[src/rtl/crypto_job_arbiter_if.sv]
// Requester and engine signal bundle for crypto_job_arbiter.
// The slave modport is the arbiter's view; master is the surrounding system.
interface crypto_job_arbiter_if #(
    parameter int unsigned N_REQ  = 4,
    parameter int unsigned DATA_W = 128
);
    logic [N_REQ-1:0]        req;
    logic [2*N_REQ-1:0]      req_mode;
    logic [N_REQ*DATA_W-1:0] req_data;
    logic [N_REQ-1:0]        gnt;
    logic                    busy;
    logic [DATA_W-1:0]       eng_plaintext;
    logic [1:0]              eng_mode;
    logic                    eng_start;
    logic [DATA_W-1:0]       eng_ciphertext;
    logic                    eng_done;
    logic [N_REQ-1:0]        rsp_valid;
    logic [DATA_W-1:0]       rsp_data;
    logic                    rsp_err;

    modport master (
        output req, req_mode, req_data, eng_ciphertext, eng_done,
        input  gnt, busy, eng_plaintext, eng_mode, eng_start,
               rsp_valid, rsp_data, rsp_err
    );

    modport slave (
        input  req, req_mode, req_data, eng_ciphertext, eng_done,
        output gnt, busy, eng_plaintext, eng_mode, eng_start,
               rsp_valid, rsp_data, rsp_err
    );
endinterface

[src/rtl/crypto_job_arbiter.sv]
// Round-robin scheduler sharing one block-cipher engine between four requesters,
// one job at a time, with a watchdog that aborts jobs the engine never finishes.
module crypto_job_arbiter #(
    parameter int unsigned N_REQ          = 4,
    parameter int unsigned DATA_W         = 128,
    parameter int unsigned TIMEOUT_CYCLES = 128
) (
    input  logic                 clk,
    input  logic                 rst,
    crypto_job_arbiter_if.slave  bus
);
    localparam int unsigned IDX_W = 2;
    localparam int unsigned CNT_W = $clog2(TIMEOUT_CYCLES);

    typedef enum logic [1:0] {
        IDLE  = 2'd0,
        ISSUE = 2'd1,
        WAIT  = 2'd2,
        RESP  = 2'd3
    } state_t;

    state_t             state, state_next;
    logic [IDX_W-1:0]   last, last_next;
    logic [IDX_W-1:0]   owner, owner_next;
    logic [CNT_W-1:0]   cnt, cnt_next;
    logic [N_REQ-1:0]   gnt, gnt_next;
    logic [N_REQ-1:0]   rsp_valid, rsp_valid_next;
    logic               busy, busy_next;
    logic               eng_start, eng_start_next;
    logic               rsp_err, rsp_err_next;
    logic [DATA_W-1:0]  plaintext, plaintext_next;
    logic [DATA_W-1:0]  rsp_data, rsp_data_next;
    logic [1:0]         mode, mode_next;
    logic [IDX_W-1:0]   winner, cand;
    logic               found;

    // Search starts just past the last owner so it gets lowest priority.
    always_comb begin
        winner = last;
        cand   = last;
        found  = 1'b0;
        for (int unsigned i = 1; i <= N_REQ; i++) begin
            cand = last + IDX_W'(i);
            if (!found && bus.req[cand]) begin
                winner = cand;
                found  = 1'b1;
            end
        end
    end

    always_comb begin
        state_next     = state;
        last_next      = last;
        owner_next     = owner;
        cnt_next       = cnt;
        gnt_next       = gnt;
        eng_start_next = 1'b0;
        plaintext_next = plaintext;
        mode_next      = mode;
        rsp_valid_next = '0;
        rsp_data_next  = rsp_data;
        rsp_err_next   = rsp_err;

        case (state)
            IDLE: begin
                if (found) begin
                    state_next     = ISSUE;
                    owner_next     = winner;
                    gnt_next       = N_REQ'(1) << winner;
                    plaintext_next = bus.req_data[DATA_W*winner +: DATA_W];
                    mode_next      = bus.req_mode[2*winner +: 2];
                    eng_start_next = 1'b1;
                end
            end
            ISSUE: begin
                cnt_next   = '0;
                state_next = WAIT;
            end
            WAIT: begin
                // Done beats a simultaneous timeout.
                if (bus.eng_done) begin
                    rsp_data_next  = bus.eng_ciphertext;
                    rsp_err_next   = 1'b0;
                    rsp_valid_next = N_REQ'(1) << owner;
                    state_next     = RESP;
                end else if (cnt == CNT_W'(TIMEOUT_CYCLES - 1)) begin
                    rsp_data_next  = '0;
                    rsp_err_next   = 1'b1;
                    rsp_valid_next = N_REQ'(1) << owner;
                    state_next     = RESP;
                end else begin
                    cnt_next = cnt + CNT_W'(1);
                end
            end
            RESP: begin
                last_next  = owner;
                gnt_next   = '0;
                state_next = IDLE;
            end
            default: state_next = IDLE;
        endcase

        busy_next = (state_next != IDLE);
    end

    always_ff @(posedge clk) begin
        if (rst) begin
            state     <= IDLE;
            last      <= IDX_W'(N_REQ - 1);
            owner     <= '0;
            cnt       <= '0;
            gnt       <= '0;
            busy      <= 1'b0;
            eng_start <= 1'b0;
            plaintext <= '0;
            mode      <= '0;
            rsp_valid <= '0;
            rsp_data  <= '0;
            rsp_err   <= 1'b0;
        end else begin
            state     <= state_next;
            last      <= last_next;
            owner     <= owner_next;
            cnt       <= cnt_next;
            gnt       <= gnt_next;
            busy      <= busy_next;
            eng_start <= eng_start_next;
            plaintext <= plaintext_next;
            mode      <= mode_next;
            rsp_valid <= rsp_valid_next;
            rsp_data  <= rsp_data_next;
            rsp_err   <= rsp_err_next;
        end
    end

    assign bus.gnt           = gnt;
    assign bus.busy          = busy;
    assign bus.eng_plaintext = plaintext;
    assign bus.eng_mode      = mode;
    assign bus.eng_start     = eng_start;
    assign bus.rsp_valid     = rsp_valid;
    assign bus.rsp_data      = rsp_data;
    assign bus.rsp_err       = rsp_err;
endmodule
[src/flat_wrapper.sv]
// flat-port wrapper written by rule: the top's interface ports become plain ports
module crypto_job_arbiter_flat 
#(
    parameter int unsigned N_REQ          = 4,
    parameter int unsigned DATA_W         = 128,
    parameter int unsigned TIMEOUT_CYCLES = 128
)
  (clk, rst, bus_req, bus_req_mode, bus_req_data, bus_eng_ciphertext, bus_eng_done, bus_gnt, bus_busy, bus_eng_plaintext, bus_eng_mode, bus_eng_start, bus_rsp_valid, bus_rsp_data, bus_rsp_err);
  crypto_job_arbiter_if #(.N_REQ(N_REQ), .DATA_W(DATA_W)) bus_i ();
  input  logic clk;
  input  logic rst;
  input wire logic [$bits(bus_i.req)-1:0] bus_req;
  input wire logic [$bits(bus_i.req_mode)-1:0] bus_req_mode;
  input wire logic [$bits(bus_i.req_data)-1:0] bus_req_data;
  input wire logic [$bits(bus_i.eng_ciphertext)-1:0] bus_eng_ciphertext;
  input wire logic [$bits(bus_i.eng_done)-1:0] bus_eng_done;
  output wire logic [$bits(bus_i.gnt)-1:0] bus_gnt;
  output wire logic [$bits(bus_i.busy)-1:0] bus_busy;
  output wire logic [$bits(bus_i.eng_plaintext)-1:0] bus_eng_plaintext;
  output wire logic [$bits(bus_i.eng_mode)-1:0] bus_eng_mode;
  output wire logic [$bits(bus_i.eng_start)-1:0] bus_eng_start;
  output wire logic [$bits(bus_i.rsp_valid)-1:0] bus_rsp_valid;
  output wire logic [$bits(bus_i.rsp_data)-1:0] bus_rsp_data;
  output wire logic [$bits(bus_i.rsp_err)-1:0] bus_rsp_err;
  assign bus_i.req = bus_req;
  assign bus_i.req_mode = bus_req_mode;
  assign bus_i.req_data = bus_req_data;
  assign bus_i.eng_ciphertext = bus_eng_ciphertext;
  assign bus_i.eng_done = bus_eng_done;
  assign bus_gnt = bus_i.gnt;
  assign bus_busy = bus_i.busy;
  assign bus_eng_plaintext = bus_i.eng_plaintext;
  assign bus_eng_mode = bus_i.eng_mode;
  assign bus_eng_start = bus_i.eng_start;
  assign bus_rsp_valid = bus_i.rsp_valid;
  assign bus_rsp_data = bus_i.rsp_data;
  assign bus_rsp_err = bus_i.rsp_err;
  crypto_job_arbiter #(.N_REQ(N_REQ), .DATA_W(DATA_W), .TIMEOUT_CYCLES(TIMEOUT_CYCLES)) u_core (.clk(clk), .rst(rst), .bus(bus_i));
endmodule
[config.mk]
export PLATFORM = ihp-sg13g2
export DESIGN_NAME = crypto_job_arbiter_flat
export DESIGN_NICKNAME = d
export VERILOG_FILES = /design/src/rtl/crypto_job_arbiter_if.sv /design/src/rtl/crypto_job_arbiter.sv /design/src/flat_wrapper.sv
export SDC_FILE = /design/constraint.sdc
export NUM_CORES = 1
export LEC_CHECK = 0
export BUFFER_PORTS_ARGS = -buffer_cell sg13g2_buf_2
export CORE_ASPECT_RATIO = 1.25
export CORE_MARGIN = 22
export CORE_UTILIZATION = 40
export DETAILED_ROUTE_END_ITERATION = 7
export PLACE_DENSITY = 0.65
export SYNTH_ARGS = -nofsm -noshare
export SYNTH_HDL_FRONTEND = slang
export SYNTH_SLANG_ARGS = --single-unit
[constraint.sdc]
create_clock -name clk -period 1.4 [get_ports clk]
set_input_delay 0.21 -clock clk [delete_from_list [all_inputs] [get_ports clk]]
set_output_delay 0.21 -clock clk [all_outputs]
set_load 0.01 [all_outputs]
==> results of run 1 <==
power by group through the flow:
stage               logic [mW]  registers [mW]  clock network (mW)
finish                    5.91            12.3                7.79
global route              6.33            12.4                8.16
CTS                       5.45            12.3                7.86
detailed placement        5.39            12.4                   0
global placement          5.29            12.4                   0
floorplan                 2.73            12.5                   0
per-stage QoR:
stage          setup WS [ns]  hold slack (ns)  cells     TNS, ns
2_1_floorplan          0.156            0.262   2384           0
3_3_place_gp          -0.119            0.278   3519       -7.34
3_5_place_dp          -0.237            0.293   3522      -12.62
4_1_cts           -0.0000728           0.0679   3581  -0.0000728
5_1_grt               -0.109           0.0772   3618       -4.18
6_report             -0.0778            0.128   3618      -0.243
flip-flops by register name, indices dropped and copies added, names as in the netlist:
signal and count:
u_core.bus.rsp_valid 4, u_core.bus.rsp_err 1, u_core.bus.eng_mode 2, u_core.state 2
u_core.cnt 7, u_core.bus.gnt 4, u_core.bus.eng_start 1, u_core.bus.eng_plaintext 128
u_core.bus.busy 1, u_core.last 2, u_core.owner 2, u_core.bus.rsp_data 128
tightest hold or removal path, stage by stage:
cell	delay, ns
sg13g2_buf_2	0.06
sg13g2_a22oi_1	0.07
sg13g2_nor2_1	0.03
what timing repair did:
| item | 4_1_cts | 5_1_grt |
|---|---|---|
| endpoints found under the setup margin | 124 | 147 |
| endpoints found under the hold margin | 0 | 0 |
| setup buffers | 9 | 38 |
| resized for setup | 23 | 163 |
| pin swaps | 20 | 147 |
path summary, 6_finish.rpt:
kind                                     start                           end  slack, ns  cells past startpoint
setup / recovery                u_core.last[0]  u_core.bus.eng_plaintext[42]      -0.08                      9
hold / removal         bus_eng_ciphertext[121]      u_core.bus.rsp_data[121]       0.13                      3
setup reg to reg                u_core.last[0]  u_core.bus.eng_plaintext[42]      -0.08                      9
hold reg to reg   u_core.bus.eng_plaintext[46]  u_core.bus.eng_plaintext[46]       0.30                      2
final cells by class:
cell class | instances | share of cell area, %
tie | 282 | 4.10
multi-input combinational | 1278 | 28.7
timing repair buffer | 1455 | 32.0
clock buffer | 50 | 4.55
inverter | 271 | 2.97
sequential | 282 | 27.7
metal layers:
| layer | track usage (%) | up-vias | routed length [um] |
|---|---|---|---|
| Metal1 | - | 10900 | - |
| Metal2 | 32.1 | 10500 | 58500 |
| Metal3 | 24.8 | 1059 | 62600 |
| Metal4 | 0.569 | 22 | 7340 |
| Metal5 | 0 | - | 186 |
cells by family after synthesis:
logic type,after synthesis,synth area share (%)
flops,282,40.9
compound gates,678,26.6
simple gates,597,15.5
buf+inv,542,16.8
xor+xnor,3,0.129
other cells,1,0.0215
placed cells by master, fill, tap and decap left out, types with 6 or more instances in the layout:
cell type and instances:
sg13g2_nand2_1 9, sg13g2_buf_4 44, sg13g2_buf_8 114, sg13g2_dfrbpq_1 279, sg13g2_a21oi_1 14, sg13g2_buf_2 1028
sg13g2_buf_16 85, sg13g2_nand4_1 131, sg13g2_nor2_1 271, sg13g2_nor3_1 139, sg13g2_a221oi_1 390, sg13g2_inv_1 270
sg13g2_nand2b_1 8, sg13g2_o21ai_1 9, sg13g2_tiehi 282, sg13g2_or2_1 6, sg13g2_a22oi_1 131, sg13g2_buf_1 234
sg13g2_nand3_1 6, sg13g2_a21o_1 132
==> metrics.txt, run 1 <==
# TYPE chip_impl_metric gauge
chip_impl_info{name="outcome",value="finished with violations"} 1
chip_impl_info{name="violations",value="negative setup slack"} 1
chip_impl_metric{name="synth_top_area_share",unit="%"} 40.9
chip_impl_metric{name="syn-cell-area",unit="mm2"} 0.0338
chip_impl_metric{name="final_nets",unit=""} 4270
chip_impl_metric{name="timing.critical_path.slowest_cell_delay",unit="ns"} 0.21
chip_impl_metric{name="drtPass1Iterations",unit=""} 5
chip_impl_metric{name="clock_transition_at_the_register_clock_pins_on_the_worst_setup_and_hold_paths_after_cts",unit="ns"} 0.03
chip_impl_metric{name="fp.dieH",unit="um"} 369
chip_impl_info{name="endpoint_kind",value="register"} 1
chip_impl_metric{name="worst-path-buf-inv",unit=""} 4
chip_impl_info{name="dominant_cell_by_count_in_the_synthesized_netlist",value="sg13g2_a221oi_1"} 1
chip_impl_info{name="post-synth-top-area-cell",value="sg13g2_dfrbpq_1"} 1
chip_impl_metric{name="clock_power_share",unit="%"} 29.9
chip_impl_info{name="start_kind",value="register"} 1
chip_impl_metric{name="chipWidth",unit="um"} 304
chip_impl_metric{name="post_drt_via_cell_ratio",unit=""} 6.22
chip_impl_metric{name="yosys.cell_types.count",unit=""} 33
chip_impl_metric{name="period_needed",unit="ns"} 1.48
chip_impl_metric{name="final_layout_size_suffix_gt1_share",unit="%"} 35.7
chip_impl_metric{name="setup_viol_count_final",unit=""} 8
chip_impl_metric{name="grt_usage",unit="%"} 14.2
chip_impl_metric{name="number_of_antenna_violations_at_the_first_check_in_global_routing",unit=""} 0
chip_impl_metric{name="maxCapViolations",unit=""} 0
chip_impl_metric{name="largest_net_degree_at_the_start_of_global_routing",unit=""} 9
chip_impl_metric{name="gp_congestion",unit=""} 0.697
chip_impl_metric{name="start_util",unit="%"} 40.5
chip_impl_metric{name="logic_pwr_share",unit="%"} 22.7
chip_impl_metric{name="synth_sequential_area_ratio",unit="%"} 40.9
chip_impl_info{name="critical-path-slowest-cell",value="sg13g2_dfrbpq_2"} 1
chip_impl_metric{name="finish.instance_area",unit="mm2"} 0.0499
chip_impl_metric{name="cp.required",unit="ns"} 1.53
chip_impl_info{name="postSynth.topFlopCell",value="sg13g2_dfrbpq_1"} 1
chip_impl_info{name="hold_class",value="in -> reg"} 1
chip_impl_metric{name="seq_area",unit="mm2"} 0.0138
chip_impl_metric{name="clock_sinks",unit=""} 282
chip_impl_metric{name="synthesis.instances",unit=""} 2103
chip_impl_metric{name="power.internal",unit="mW"} 20.1
chip_impl_metric{name="fin_total_pwr",unit="mW"} 26.0
chip_impl_metric{name="max-vdd-ir-drop",unit="V"} 0.0145
chip_impl_metric{name="power.density_cell_area",unit="mW/mm2"} 522
chip_impl_metric{name="final_min_period_over_clock_period",unit="%"} 106
chip_impl_metric{name="top_level_ports",unit=""} 924
chip_impl_metric{name="cts.path.max_buffers",unit=""} 3
chip_impl_metric{name="share_seq_of_total_power",unit="%"} 47.4
chip_impl_info{name="timing.critical_path.max_delay_family",value="compound AO/OA/AOI/OAI gates"} 1
chip_impl_metric{name="drt_drc_violations_left",unit=""} 0
chip_impl_metric{name="first_pass_grt_wire_length",unit="mm"} 178
chip_impl_metric{name="post-route-worst-setup-slack",unit="ns"} -0.0778
chip_impl_metric{name="rows",unit=""} 85
chip_impl_metric{name="drt-total-wl",unit="mm"} 129
chip_impl_metric{name="worst_skew_pair.late_latency",unit="ns"} 0.28
chip_impl_metric{name="design.die.area",unit="mm2"} 0.112
chip_impl_metric{name="dpl.hpwl",unit="mm"} 110
chip_impl_metric{name="grt_overflow",unit=""} 0
chip_impl_metric{name="h_tree_level_count",unit=""} 3
chip_impl_metric{name="utilization",unit="%"} 59.8
chip_impl_metric{name="power.switching_fraction",unit="%"} 22.9
chip_impl_info{name="grt_setup_unrepaired",value="true"} 1
chip_impl_metric{name="drt_iter0_markers",unit=""} 1854
chip_impl_metric{name="drt_antenna_net_count",unit=""} 0
chip_impl_metric{name="postCtsHoldBufs",unit=""} 0
chip_impl_info{name="synth.cells.most_frequent",value="sg13g2_a221oi_1 (390), sg13g2_dfrbpq_1 (282), sg13g2_nor2_1 (272)"} 1
chip_impl_metric{name="worst-path-max-fanout",unit=""} 8
chip_impl_info{name="cts_tree",value="done"} 1
chip_impl_metric{name="core_area",unit="mm2"} 0.0834
chip_impl_metric{name="areaGrowthSynthToFinish",unit="%"} 47.6
chip_impl_metric{name="multiInputGateArea",unit="mm2"} 0.0143
chip_impl_metric{name="hold_violations",unit=""} 0
chip_impl_metric{name="wire_per_inst",unit="um"} 35.6
chip_impl_metric{name="power_switching",unit="mW"} 5.97
chip_impl_metric{name="drv_fanout",unit=""} 0
chip_impl_metric{name="slew_headroom",unit="%"} 86.8
chip_impl_metric{name="placed_area",unit="mm2"} 0.0457
chip_impl_metric{name="post_synth.cell_area_avg",unit="um2"} 16.1
chip_impl_metric{name="fillerInstances",unit=""} 4475
chip_impl_info{name="cell_at_the_root_of_the_clock_tree",value="sg13g2_buf_16"} 1
chip_impl_metric{name="worst_pin_slew",unit="ns"} 0.330
chip_impl_metric{name="synth.yosys.warnings",unit=""} 1
chip_impl_metric{name="grt_pass1_vias",unit=""} 22200
chip_impl_metric{name="post_route_clock_skew",unit="ns"} 0.00849
chip_impl_metric{name="synth_seq_cells",unit=""} 282
chip_impl_metric{name="critical_path_arrival",unit="ns"} 1.61
chip_impl_info{name="worstSetupPathType",value="reg -> reg"} 1
chip_impl_metric{name="dr_vias",unit=""} 22500
chip_impl_metric{name="numCtsBuffers",unit=""} 45
chip_impl_info{name="ys_top_cells_by_area",value="sg13g2_dfrbpq_1 (41%), sg13g2_a221oi_1 (17%), sg13g2_nor2_1 (5.8%)"} 1
chip_impl_metric{name="io_buffers",unit=""} 923
chip_impl_metric{name="diodes",unit=""} 0
chip_impl_metric{name="max_freq",unit="MHz"} 677
chip_impl_metric{name="static-leakage-power",unit="nW"} 2490
chip_impl_metric{name="slew_violations",unit=""} 0
chip_impl_metric{name="tap_cells",unit=""} 0
chip_impl_info{name="worstPathCellList",value="nand2b_2 -> a22oi_1 -> o21ai_1 -> buf_2 -> buf_16 -> buf_16 -> buf_2 -> a221oi_1 -> a221oi_1"} 1
Power figures use the tool's default switching activity.
==> run 2: changes to the inputs <==
SETUP_SLACK_MARGIN = 0.05   (was not set)
==> run 2 against run 1 <==
  * The flow still finishes with violations (negative setup slack)
  * Non-clock buffer count grew 14
  * Flip-flop and latch count did not move
  * Sequential power is essentially flat
  * Final cell count rose by 0.39%
  * Utilization grew 1.1 points
  * Critical path depth is 1 higher
  * Via count up 0.82%
  * Combinational power up 3%
  * Clock power barely moved
  * Clock skew barely moved
  * Clock-buffer cell count stayed put
  * Power increased by 0.65%
  * Largest cell class unchanged
  * Highest routed layer unchanged
==> metrics.txt, run 2 (synthesized netlist as in run 1, its figures left out) <==
# TYPE chip_impl_metric gauge
chip_impl_info{name="cts_tree",value="done"} 1
chip_impl_info{name="start_kind",value="register"} 1
chip_impl_metric{name="final_min_period_over_clock_period",unit="%"} 103
chip_impl_info{name="grt_setup_unrepaired",value="true"} 1
chip_impl_metric{name="slew_violations",unit=""} 0
chip_impl_metric{name="max-vdd-ir-drop",unit="V"} 0.0120
chip_impl_metric{name="static-leakage-power",unit="nW"} 2460
chip_impl_metric{name="wire_per_inst",unit="um"} 35.7
chip_impl_info{name="worstSetupPathType",value="reg -> reg"} 1
chip_impl_metric{name="number_of_antenna_violations_at_the_first_check_in_global_routing",unit=""} 0
chip_impl_metric{name="final_layout_size_suffix_gt1_share",unit="%"} 36.0
chip_impl_metric{name="gp_congestion",unit=""} 0.697
chip_impl_metric{name="drt_antenna_net_count",unit=""} 0
chip_impl_metric{name="largest_net_degree_at_the_start_of_global_routing",unit=""} 9
chip_impl_info{name="cell_at_the_root_of_the_clock_tree",value="sg13g2_buf_16"} 1
chip_impl_metric{name="chipWidth",unit="um"} 304
chip_impl_metric{name="dr_vias",unit=""} 22700
chip_impl_metric{name="areaGrowthSynthToFinish",unit="%"} 50.1
chip_impl_metric{name="fp.dieH",unit="um"} 369
chip_impl_info{name="hp-start",value="bus_eng_ciphertext[121]"} 1
chip_impl_metric{name="slew_headroom",unit="%"} 87.4
chip_impl_metric{name="drv_fanout",unit=""} 0
chip_impl_metric{name="maxCapViolations",unit=""} 0
chip_impl_metric{name="post_route_clock_skew",unit="ns"} 0.00847
chip_impl_info{name="top_routing_layer_in_use",value="Metal5"} 1
chip_impl_metric{name="metal4_wirelength",unit="mm"} 7.43
chip_impl_metric{name="cts.path.max_buffers",unit=""} 3
chip_impl_metric{name="h_tree_level_count",unit=""} 3
chip_impl_metric{name="top_level_ports",unit=""} 924
chip_impl_metric{name="drt_drc_violations_left",unit=""} 0
chip_impl_metric{name="whs_path_depth",unit=""} 3
chip_impl_metric{name="drt-total-wl",unit="mm"} 130
chip_impl_metric{name="fin_total_pwr",unit="mW"} 26.2
chip_impl_info{name="outcome",value="finished with violations"} 1
chip_impl_metric{name="worst_skew_pair.late_latency",unit="ns"} 0.28
chip_impl_metric{name="io_buffers",unit=""} 923
chip_impl_info{name="hold_class",value="in -> reg"} 1
chip_impl_info{name="hold_path_end",value="u_core.bus.rsp_data[121]"} 1
chip_impl_info{name="final_common_cell",value="sg13g2_buf_2"} 1
chip_impl_metric{name="tap_cells",unit=""} 0
chip_impl_metric{name="start_util",unit="%"} 40.5
chip_impl_metric{name="route.layer.metal2.wl",unit="mm"} 59.3
chip_impl_info{name="r2r-start",value="u_core.last[0]"} 1
chip_impl_info{name="highest_count_cells_in_the_layout_ignoring_fill_and_taps",value="sg13g2_buf_2 (1021), sg13g2_a221oi_1 (390), sg13g2_tiehi (282), sg13g2_dfrbpq_1 (277), sg13g2_nor2_1 (271)"} 1
chip_impl_info{name="endpoint_kind",value="register"} 1
chip_impl_metric{name="diodes",unit=""} 0
chip_impl_metric{name="drt_iter0_markers",unit=""} 1869
chip_impl_metric{name="post-route-worst-setup-slack",unit="ns"} -0.0437
chip_impl_metric{name="critical_path_arrival",unit="ns"} 1.57
chip_impl_metric{name="drtPass1Iterations",unit=""} 5
chip_impl_metric{name="r2r_slack",unit="ns"} -0.04
chip_impl_metric{name="max_freq",unit="MHz"} 693
chip_impl_metric{name="grt_overflow",unit=""} 0
chip_impl_metric{name="core_area",unit="mm2"} 0.0834
chip_impl_metric{name="final_nets",unit=""} 4284
chip_impl_metric{name="numCtsBuffers",unit=""} 45
chip_impl_metric{name="power.density_cell_area",unit="mW/mm2"} 517
chip_impl_metric{name="setup_viol_count_final",unit=""} 18
chip_impl_metric{name="fillerInstances",unit=""} 4399
chip_impl_metric{name="r2r_cell_count",unit=""} 10
chip_impl_metric{name="clock_sinks",unit=""} 282
chip_impl_metric{name="hold_violations",unit=""} 0
chip_impl_metric{name="cp.required",unit="ns"} 1.52
chip_impl_metric{name="postCtsHoldBufs",unit=""} 0
chip_impl_metric{name="grt_pass1_vias",unit=""} 22300
chip_impl_info{name="timing.rr.end",value="u_core.bus.eng_plaintext[48]"} 1
chip_impl_metric{name="dpl.hpwl",unit="mm"} 110
chip_impl_metric{name="rows",unit=""} 85
chip_impl_metric{name="tns",unit="ns"} -0.280
chip_impl_metric{name="design.die.area",unit="mm2"} 0.112
chip_impl_metric{name="worst-path-max-fanout",unit=""} 7
chip_impl_metric{name="first_pass_grt_wire_length",unit="mm"} 179
chip_impl_metric{name="post_drt_via_cell_ratio",unit=""} 6.24
chip_impl_metric{name="grt_usage",unit="%"} 14.2
chip_impl_metric{name="period_needed",unit="ns"} 1.44
chip_impl_info{name="violations",value="negative setup slack"} 1
chip_impl_metric{name="worst_pin_slew",unit="ns"} 0.316
chip_impl_metric{name="metal3_wirelength",unit="mm"} 62.6
chip_impl_metric{name="clock_transition_at_the_register_clock_pins_on_the_worst_setup_and_hold_paths_after_cts",unit="ns"} 0.03
## run 2: layout make-up
cell class              count  area [um2]  share of cell area, %
clock buffers              50        2270                   4.47
inverters                 271        1480                   2.91
multi-input cells        1278       14300                   28.2
flip-flops and latches    282       13800                   27.2
tie cells                 282        2050                   4.03
repair buffers           1469       16800                   33.1
## run 2: worst max path at each step
stage / endpoint / slack, ns / startpoint
after CTS: u_core.bus.eng_plaintext[38] / 0.02 / u_core.last[0]
after floorplan: u_core.bus.eng_plaintext[12] / 0.16 / bus_req[3]
after detailed placement: u_core.bus.eng_plaintext[51] / -0.24 / bus_req[2]
final: u_core.bus.eng_plaintext[48] / -0.04 / u_core.last[0]
after global routing: u_core.bus.eng_plaintext[48] / -0.12 / u_core.last[0]
after global placement: u_core.bus.eng_plaintext[64] / -0.12 / bus_req[1]
## run 2: metal layers
metal   vias to the layer above  GRT usage, %
Metal3                     1085          24.8
Metal2                    10600          32.2
Metal5                        -             0
Metal1                    10900             -
Metal4                       33         0.660
## run 2: worst max-delay path, cell delays in order, from the launching register on
cell,delay (ns)
sg13g2_dfrbpq_2,0.21
sg13g2_nor2b_2,0.09
sg13g2_buf_1,0.10
sg13g2_a21oi_2,0.04
sg13g2_o21ai_1,0.13
sg13g2_buf_4,0.16
sg13g2_buf_16,0.10
sg13g2_buf_16,0.07
sg13g2_buf_2,0.08
sg13g2_a221oi_1,0.11
sg13g2_a221oi_1,0.19
## run 2: metrics by stage
step | std cells | utilization, % | area [um2] | hold WS (ns) | setup WS [ns]
final | 3632 | 60.8 | 50700 | 0.128 | -0.0437
after global routing | 3632 | 60.8 | 50700 | 0.0772 | -0.115
after CTS | 3602 | 58.5 | 48800 | 0.0679 | 0.0227
after detailed placement | 3522 | 54.7 | 45700 | 0.293 | -0.237
after global placement | 3519 | 54.7 | 45700 | 0.278 | -0.119
after floorplan | 2384 | - | 35800 | 0.262 | 0.156
## run 2: what timing repair did
action | in CTS | in global routing
pin swaps | 63 | 149
setup buffers | 31 | 31
resized for setup | 84 | 162
setup endpoints to repair | 129 | 206
## run 2: power breakdown
| part | internal [mW] | total (mW) | switching, mW |
|---|---|---|---|
| clock | 5.19 | 7.79 | 2.60 |
| combinational | 3.00 | 6.07 | 3.07 |
| sequential | 12.0 | 12.3 | 0.335 |
==> run 3: changes to the inputs <==
ABC_AREA = 1   (was not set)
PLACE_DENSITY = 0.67   (was 0.65)
clock period = 1.8 ns   (was 1.4 ns; I/O delays follow)
==> run 3 against run 2 <==
  * The run now ends clean
  * Highest routed layer unchanged
  * Final cell count decreased by 3.7%
  * Combinational power increased by 44%
  * Worst setup slack improved by 0.11 ns
  * Clock power decreased by 23%
  * Area after synthesis decreased by 9.0%
  * Non-clock buffer count decreased by 167
  * Register-to-register slack improved by 0.11 ns
  * Fmax decreased by 17%
  * Wire length decreased by 6.3%
==> metrics.txt, run 3 <==
# TYPE chip_impl_metric gauge
chip_impl_info{name="outcome",value="finished, final reports clean"} 1
chip_impl_metric{name="placed_area",unit="mm2"} 0.0423
chip_impl_metric{name="top_level_ports",unit=""} 924
chip_impl_metric{name="yosys.cell_types.count",unit=""} 30
chip_impl_metric{name="final_nets",unit=""} 4149
chip_impl_metric{name="synth_seq_cells",unit=""} 282
chip_impl_metric{name="clock_transition_at_the_register_clock_pins_on_the_worst_setup_and_hold_paths_after_cts",unit="ns"} 0.03
chip_impl_info{name="worstPathCellList",value="buf_8 -> inv_8 -> nor2_2 -> nor3_2 -> nor2_2 -> a21oi_2 -> xnor2_1 -> buf_2 -> nor2_2 -> buf_8 -> buf_16 -> buf_16 -> nand2_2 -> nand3_1 -> nor2b_1 -> nor2b_2"} 1
chip_impl_metric{name="areaGrowthSynthToFinish",unit="%"} 49.5
chip_impl_metric{name="critical_path_arrival",unit="ns"} 1.89
chip_impl_info{name="endpoint_kind",value="register"} 1
chip_impl_metric{name="cts.path.max_buffers",unit=""} 3
chip_impl_metric{name="timing.critical_path.slowest_cell_delay",unit="ns"} 0.19
chip_impl_metric{name="cp.required",unit="ns"} 1.95
chip_impl_info{name="grt_setup_unrepaired",value="true"} 1
chip_impl_metric{name="dpl.hpwl",unit="mm"} 105
chip_impl_metric{name="hold_violations",unit=""} 0
chip_impl_info{name="critical-path-slowest-cell",value="sg13g2_dfrbpq_2"} 1
chip_impl_info{name="synth.cells.most_frequent",value="sg13g2_nand3_1 (396), sg13g2_dfrbpq_1 (282), sg13g2_a21oi_1 (241)"} 1
chip_impl_info{name="cell_at_the_root_of_the_clock_tree",value="sg13g2_buf_16"} 1
chip_impl_metric{name="diodes",unit=""} 0
chip_impl_metric{name="gp_congestion",unit=""} 0.721
chip_impl_metric{name="worst-path-buf-inv",unit=""} 6
chip_impl_metric{name="synthesis.instances",unit=""} 2045
chip_impl_metric{name="chipWidth",unit="um"} 292
chip_impl_metric{name="worst_pin_slew",unit="ns"} 0.244
chip_impl_metric{name="design.die.area",unit="mm2"} 0.103
chip_impl_metric{name="post_route_clock_skew",unit="ns"} 0.00747
chip_impl_metric{name="final_layout_size_suffix_gt1_share",unit="%"} 40.7
chip_impl_metric{name="syn-cell-area",unit="mm2"} 0.0307
chip_impl_metric{name="fillerInstances",unit=""} 4173
chip_impl_metric{name="wire_per_inst",unit="um"} 34.8
chip_impl_info{name="ys_top_cells_by_area",value="sg13g2_dfrbpq_1 (45%), sg13g2_nand3_1 (12%), sg13g2_a21oi_1 (7.1%)"} 1
chip_impl_metric{name="worst-path-max-fanout",unit=""} 8
chip_impl_metric{name="setup_viol_count_final",unit=""} 0
chip_impl_metric{name="final_min_period_over_clock_period",unit="%"} 96.5
chip_impl_metric{name="grt_usage",unit="%"} 14.7
chip_impl_metric{name="synth_sequential_area_ratio",unit="%"} 44.9
chip_impl_metric{name="slew_violations",unit=""} 0
chip_impl_metric{name="h_tree_level_count",unit=""} 3
chip_impl_metric{name="drt-total-wl",unit="mm"} 122
chip_impl_info{name="dominant_cell_by_count_in_the_synthesized_netlist",value="sg13g2_nand3_1"} 1
chip_impl_metric{name="max-vdd-ir-drop",unit="V"} 0.0104
chip_impl_metric{name="synth.yosys.warnings",unit=""} 1
chip_impl_info{name="postSynth.topFlopCell",value="sg13g2_dfrbpq_1"} 1
chip_impl_metric{name="post-place-ws",unit="ns"} -0.658
chip_impl_metric{name="drt_iter0_markers",unit=""} 1091
chip_impl_info{name="start_kind",value="register"} 1
chip_impl_metric{name="multiInputGateArea",unit="mm2"} 0.0136
chip_impl_metric{name="slew_headroom",unit="%"} 90.3
chip_impl_metric{name="fin_total_pwr",unit="mW"} 24.9
chip_impl_metric{name="power.density_cell_area",unit="mW/mm2"} 542
chip_impl_metric{name="post_drt_via_cell_ratio",unit=""} 5.47
chip_impl_metric{name="maxCapViolations",unit=""} 0
chip_impl_metric{name="drt_drc_violations_left",unit=""} 0
chip_impl_metric{name="post-route-worst-setup-slack",unit="ns"} 0.0636
chip_impl_metric{name="drtPass1Iterations",unit=""} 5
chip_impl_metric{name="drv_fanout",unit=""} 0
chip_impl_metric{name="clock_sinks",unit=""} 282
chip_impl_metric{name="start_util",unit="%"} 40.5
chip_impl_metric{name="number_of_antenna_violations_at_the_first_check_in_global_routing",unit=""} 0
chip_impl_info{name="timing.critical_path.max_delay_family",value="simple AND/OR/NAND/NOR gates"} 1
chip_impl_metric{name="post_synth.cell_area_avg",unit="um2"} 15.0
chip_impl_metric{name="grt_pass1_vias",unit=""} 20100
chip_impl_metric{name="drt_antenna_net_count",unit=""} 0
chip_impl_metric{name="numCtsBuffers",unit=""} 45
chip_impl_info{name="hold_class",value="in -> reg"} 1
chip_impl_metric{name="grt_overflow",unit=""} 0
chip_impl_metric{name="rows",unit=""} 81
chip_impl_metric{name="utilization",unit="%"} 60.6
chip_impl_metric{name="max_freq",unit="MHz"} 576
chip_impl_metric{name="period_needed",unit="ns"} 1.74
chip_impl_info{name="final_common_cell",value="sg13g2_buf_2"} 1
chip_impl_metric{name="static-leakage-power",unit="nW"} 2200
chip_impl_metric{name="synth_top_area_share",unit="%"} 44.9
chip_impl_metric{name="postCtsHoldBufs",unit=""} 0
chip_impl_metric{name="seq_area",unit="mm2"} 0.0138
chip_impl_metric{name="dr_vias",unit=""} 19100
chip_impl_metric{name="finalHoldWorstSlack",unit="ns"} 0.196
chip_impl_metric{name="fp.dieH",unit="um"} 354
chip_impl_metric{name="core_area",unit="mm2"} 0.0758
chip_impl_info{name="highest_count_cells_in_the_layout_ignoring_fill_and_taps",value="sg13g2_buf_2 (988), sg13g2_nand3_1 (396), sg13g2_tiehi (282), sg13g2_dfrbpq_1 (280), sg13g2_a21oi_1 (227)"} 1
chip_impl_metric{name="worst_skew_pair.late_latency",unit="ns"} 0.27
chip_impl_metric{name="io_buffers",unit=""} 923
chip_impl_info{name="cpMostUsedCell",value="sg13g2_nor2_2"} 1
chip_impl_metric{name="tap_cells",unit=""} 0
chip_impl_info{name="post-synth-top-area-cell",value="sg13g2_dfrbpq_1"} 1
chip_impl_metric{name="largest_net_degree_at_the_start_of_global_routing",unit=""} 9
chip_impl_metric{name="first_pass_grt_wire_length",unit="mm"} 165
chip_impl_info{name="worstSetupPathType",value="reg -> reg"} 1
chip_impl_metric{name="finish.instance_area",unit="mm2"} 0.0460
chip_impl_info{name="cts_tree",value="done"} 1
## run 3: kinds of logic after synthesis
| kind of cell | Yosys count | share of synthesized area (%) |
|---|---|---|
| compound gates | 382 | 12.0 |
| xor+xnor | 4 | 0.189 |
| buf+inv | 331 | 11.1 |
| flops | 282 | 44.9 |
| other cells | 1 | 0.0236 |
| simple gates | 1045 | 31.7 |
## run 3: final timing paths
kind | from | to | slack, ns | depth (start not counted)
max | u_core.last[0] | u_core.bus.eng_plaintext[25] | 0.06 | 16
min | bus_eng_ciphertext[58] | u_core.bus.rsp_data[58] | 0.20 | 3
max reg2reg | u_core.last[0] | u_core.bus.eng_plaintext[25] | 0.06 | 16
min reg2reg | u_core.bus.gnt[3] | u_core.bus.gnt[3] | 0.29 | 2
## run 3: stage by stage
stage / TNS, ns / std cells
after detailed placement: -41.67 / 3426
after global placement: -2.10 / 3423
after CTS: 0 / 3480
after floorplan: 0 / 2326
after global routing: -0.850 / 3497
final: 0 / 3497
## run 3: power by group
part | switching [mW] | internal [mW]
clock | 1.99 | 4.04
sequential | 0.367 | 9.77
combinational | 4.44 | 4.31
## run 3: layout make-up
type                       instances  area share, %
clock buffer                      50           4.93
inverter                         150           1.81
multi-input combinational       1431           29.6
sequential                       282           30.1
tie                              282           4.45
timing repair buffer            1302           29.1
## run 3: what timing repair did
item	4_1_cts	5_1_grt
pin swaps	4	38
hold endpoints to repair	0	0
resized for setup	13	148
setup endpoints to repair	130	130
setup buffers	5	18
## run 3: worst reg2reg max path: stages, from the launching register on
cell,delay (ns)
sg13g2_dfrbpq_2,0.19
sg13g2_buf_8,0.09
sg13g2_inv_8,0.03
sg13g2_nor2_2,0.04
sg13g2_nor3_2,0.13
sg13g2_nor2_2,0.08
sg13g2_a21oi_2,0.12
sg13g2_xnor2_1,0.12
sg13g2_buf_2,0.13
sg13g2_nor2_2,0.07
sg13g2_buf_8,0.10
sg13g2_buf_16,0.09
sg13g2_buf_16,0.08
sg13g2_nand2_2,0.03
sg13g2_nand3_1,0.15
sg13g2_nor2b_1,0.13
sg13g2_nor2b_2,0.04
## run 3: per-layer routing
layer	up-vias	GRT usage, %	part of all wire [%]	wire (um)
Metal1	9701	-	-	-
Metal2	8831	29.2	41	50300
Metal3	576	28.7	55	66700
Metal4	16	0.428	3.5	4280
Metal5	-	0.186	0.32	388
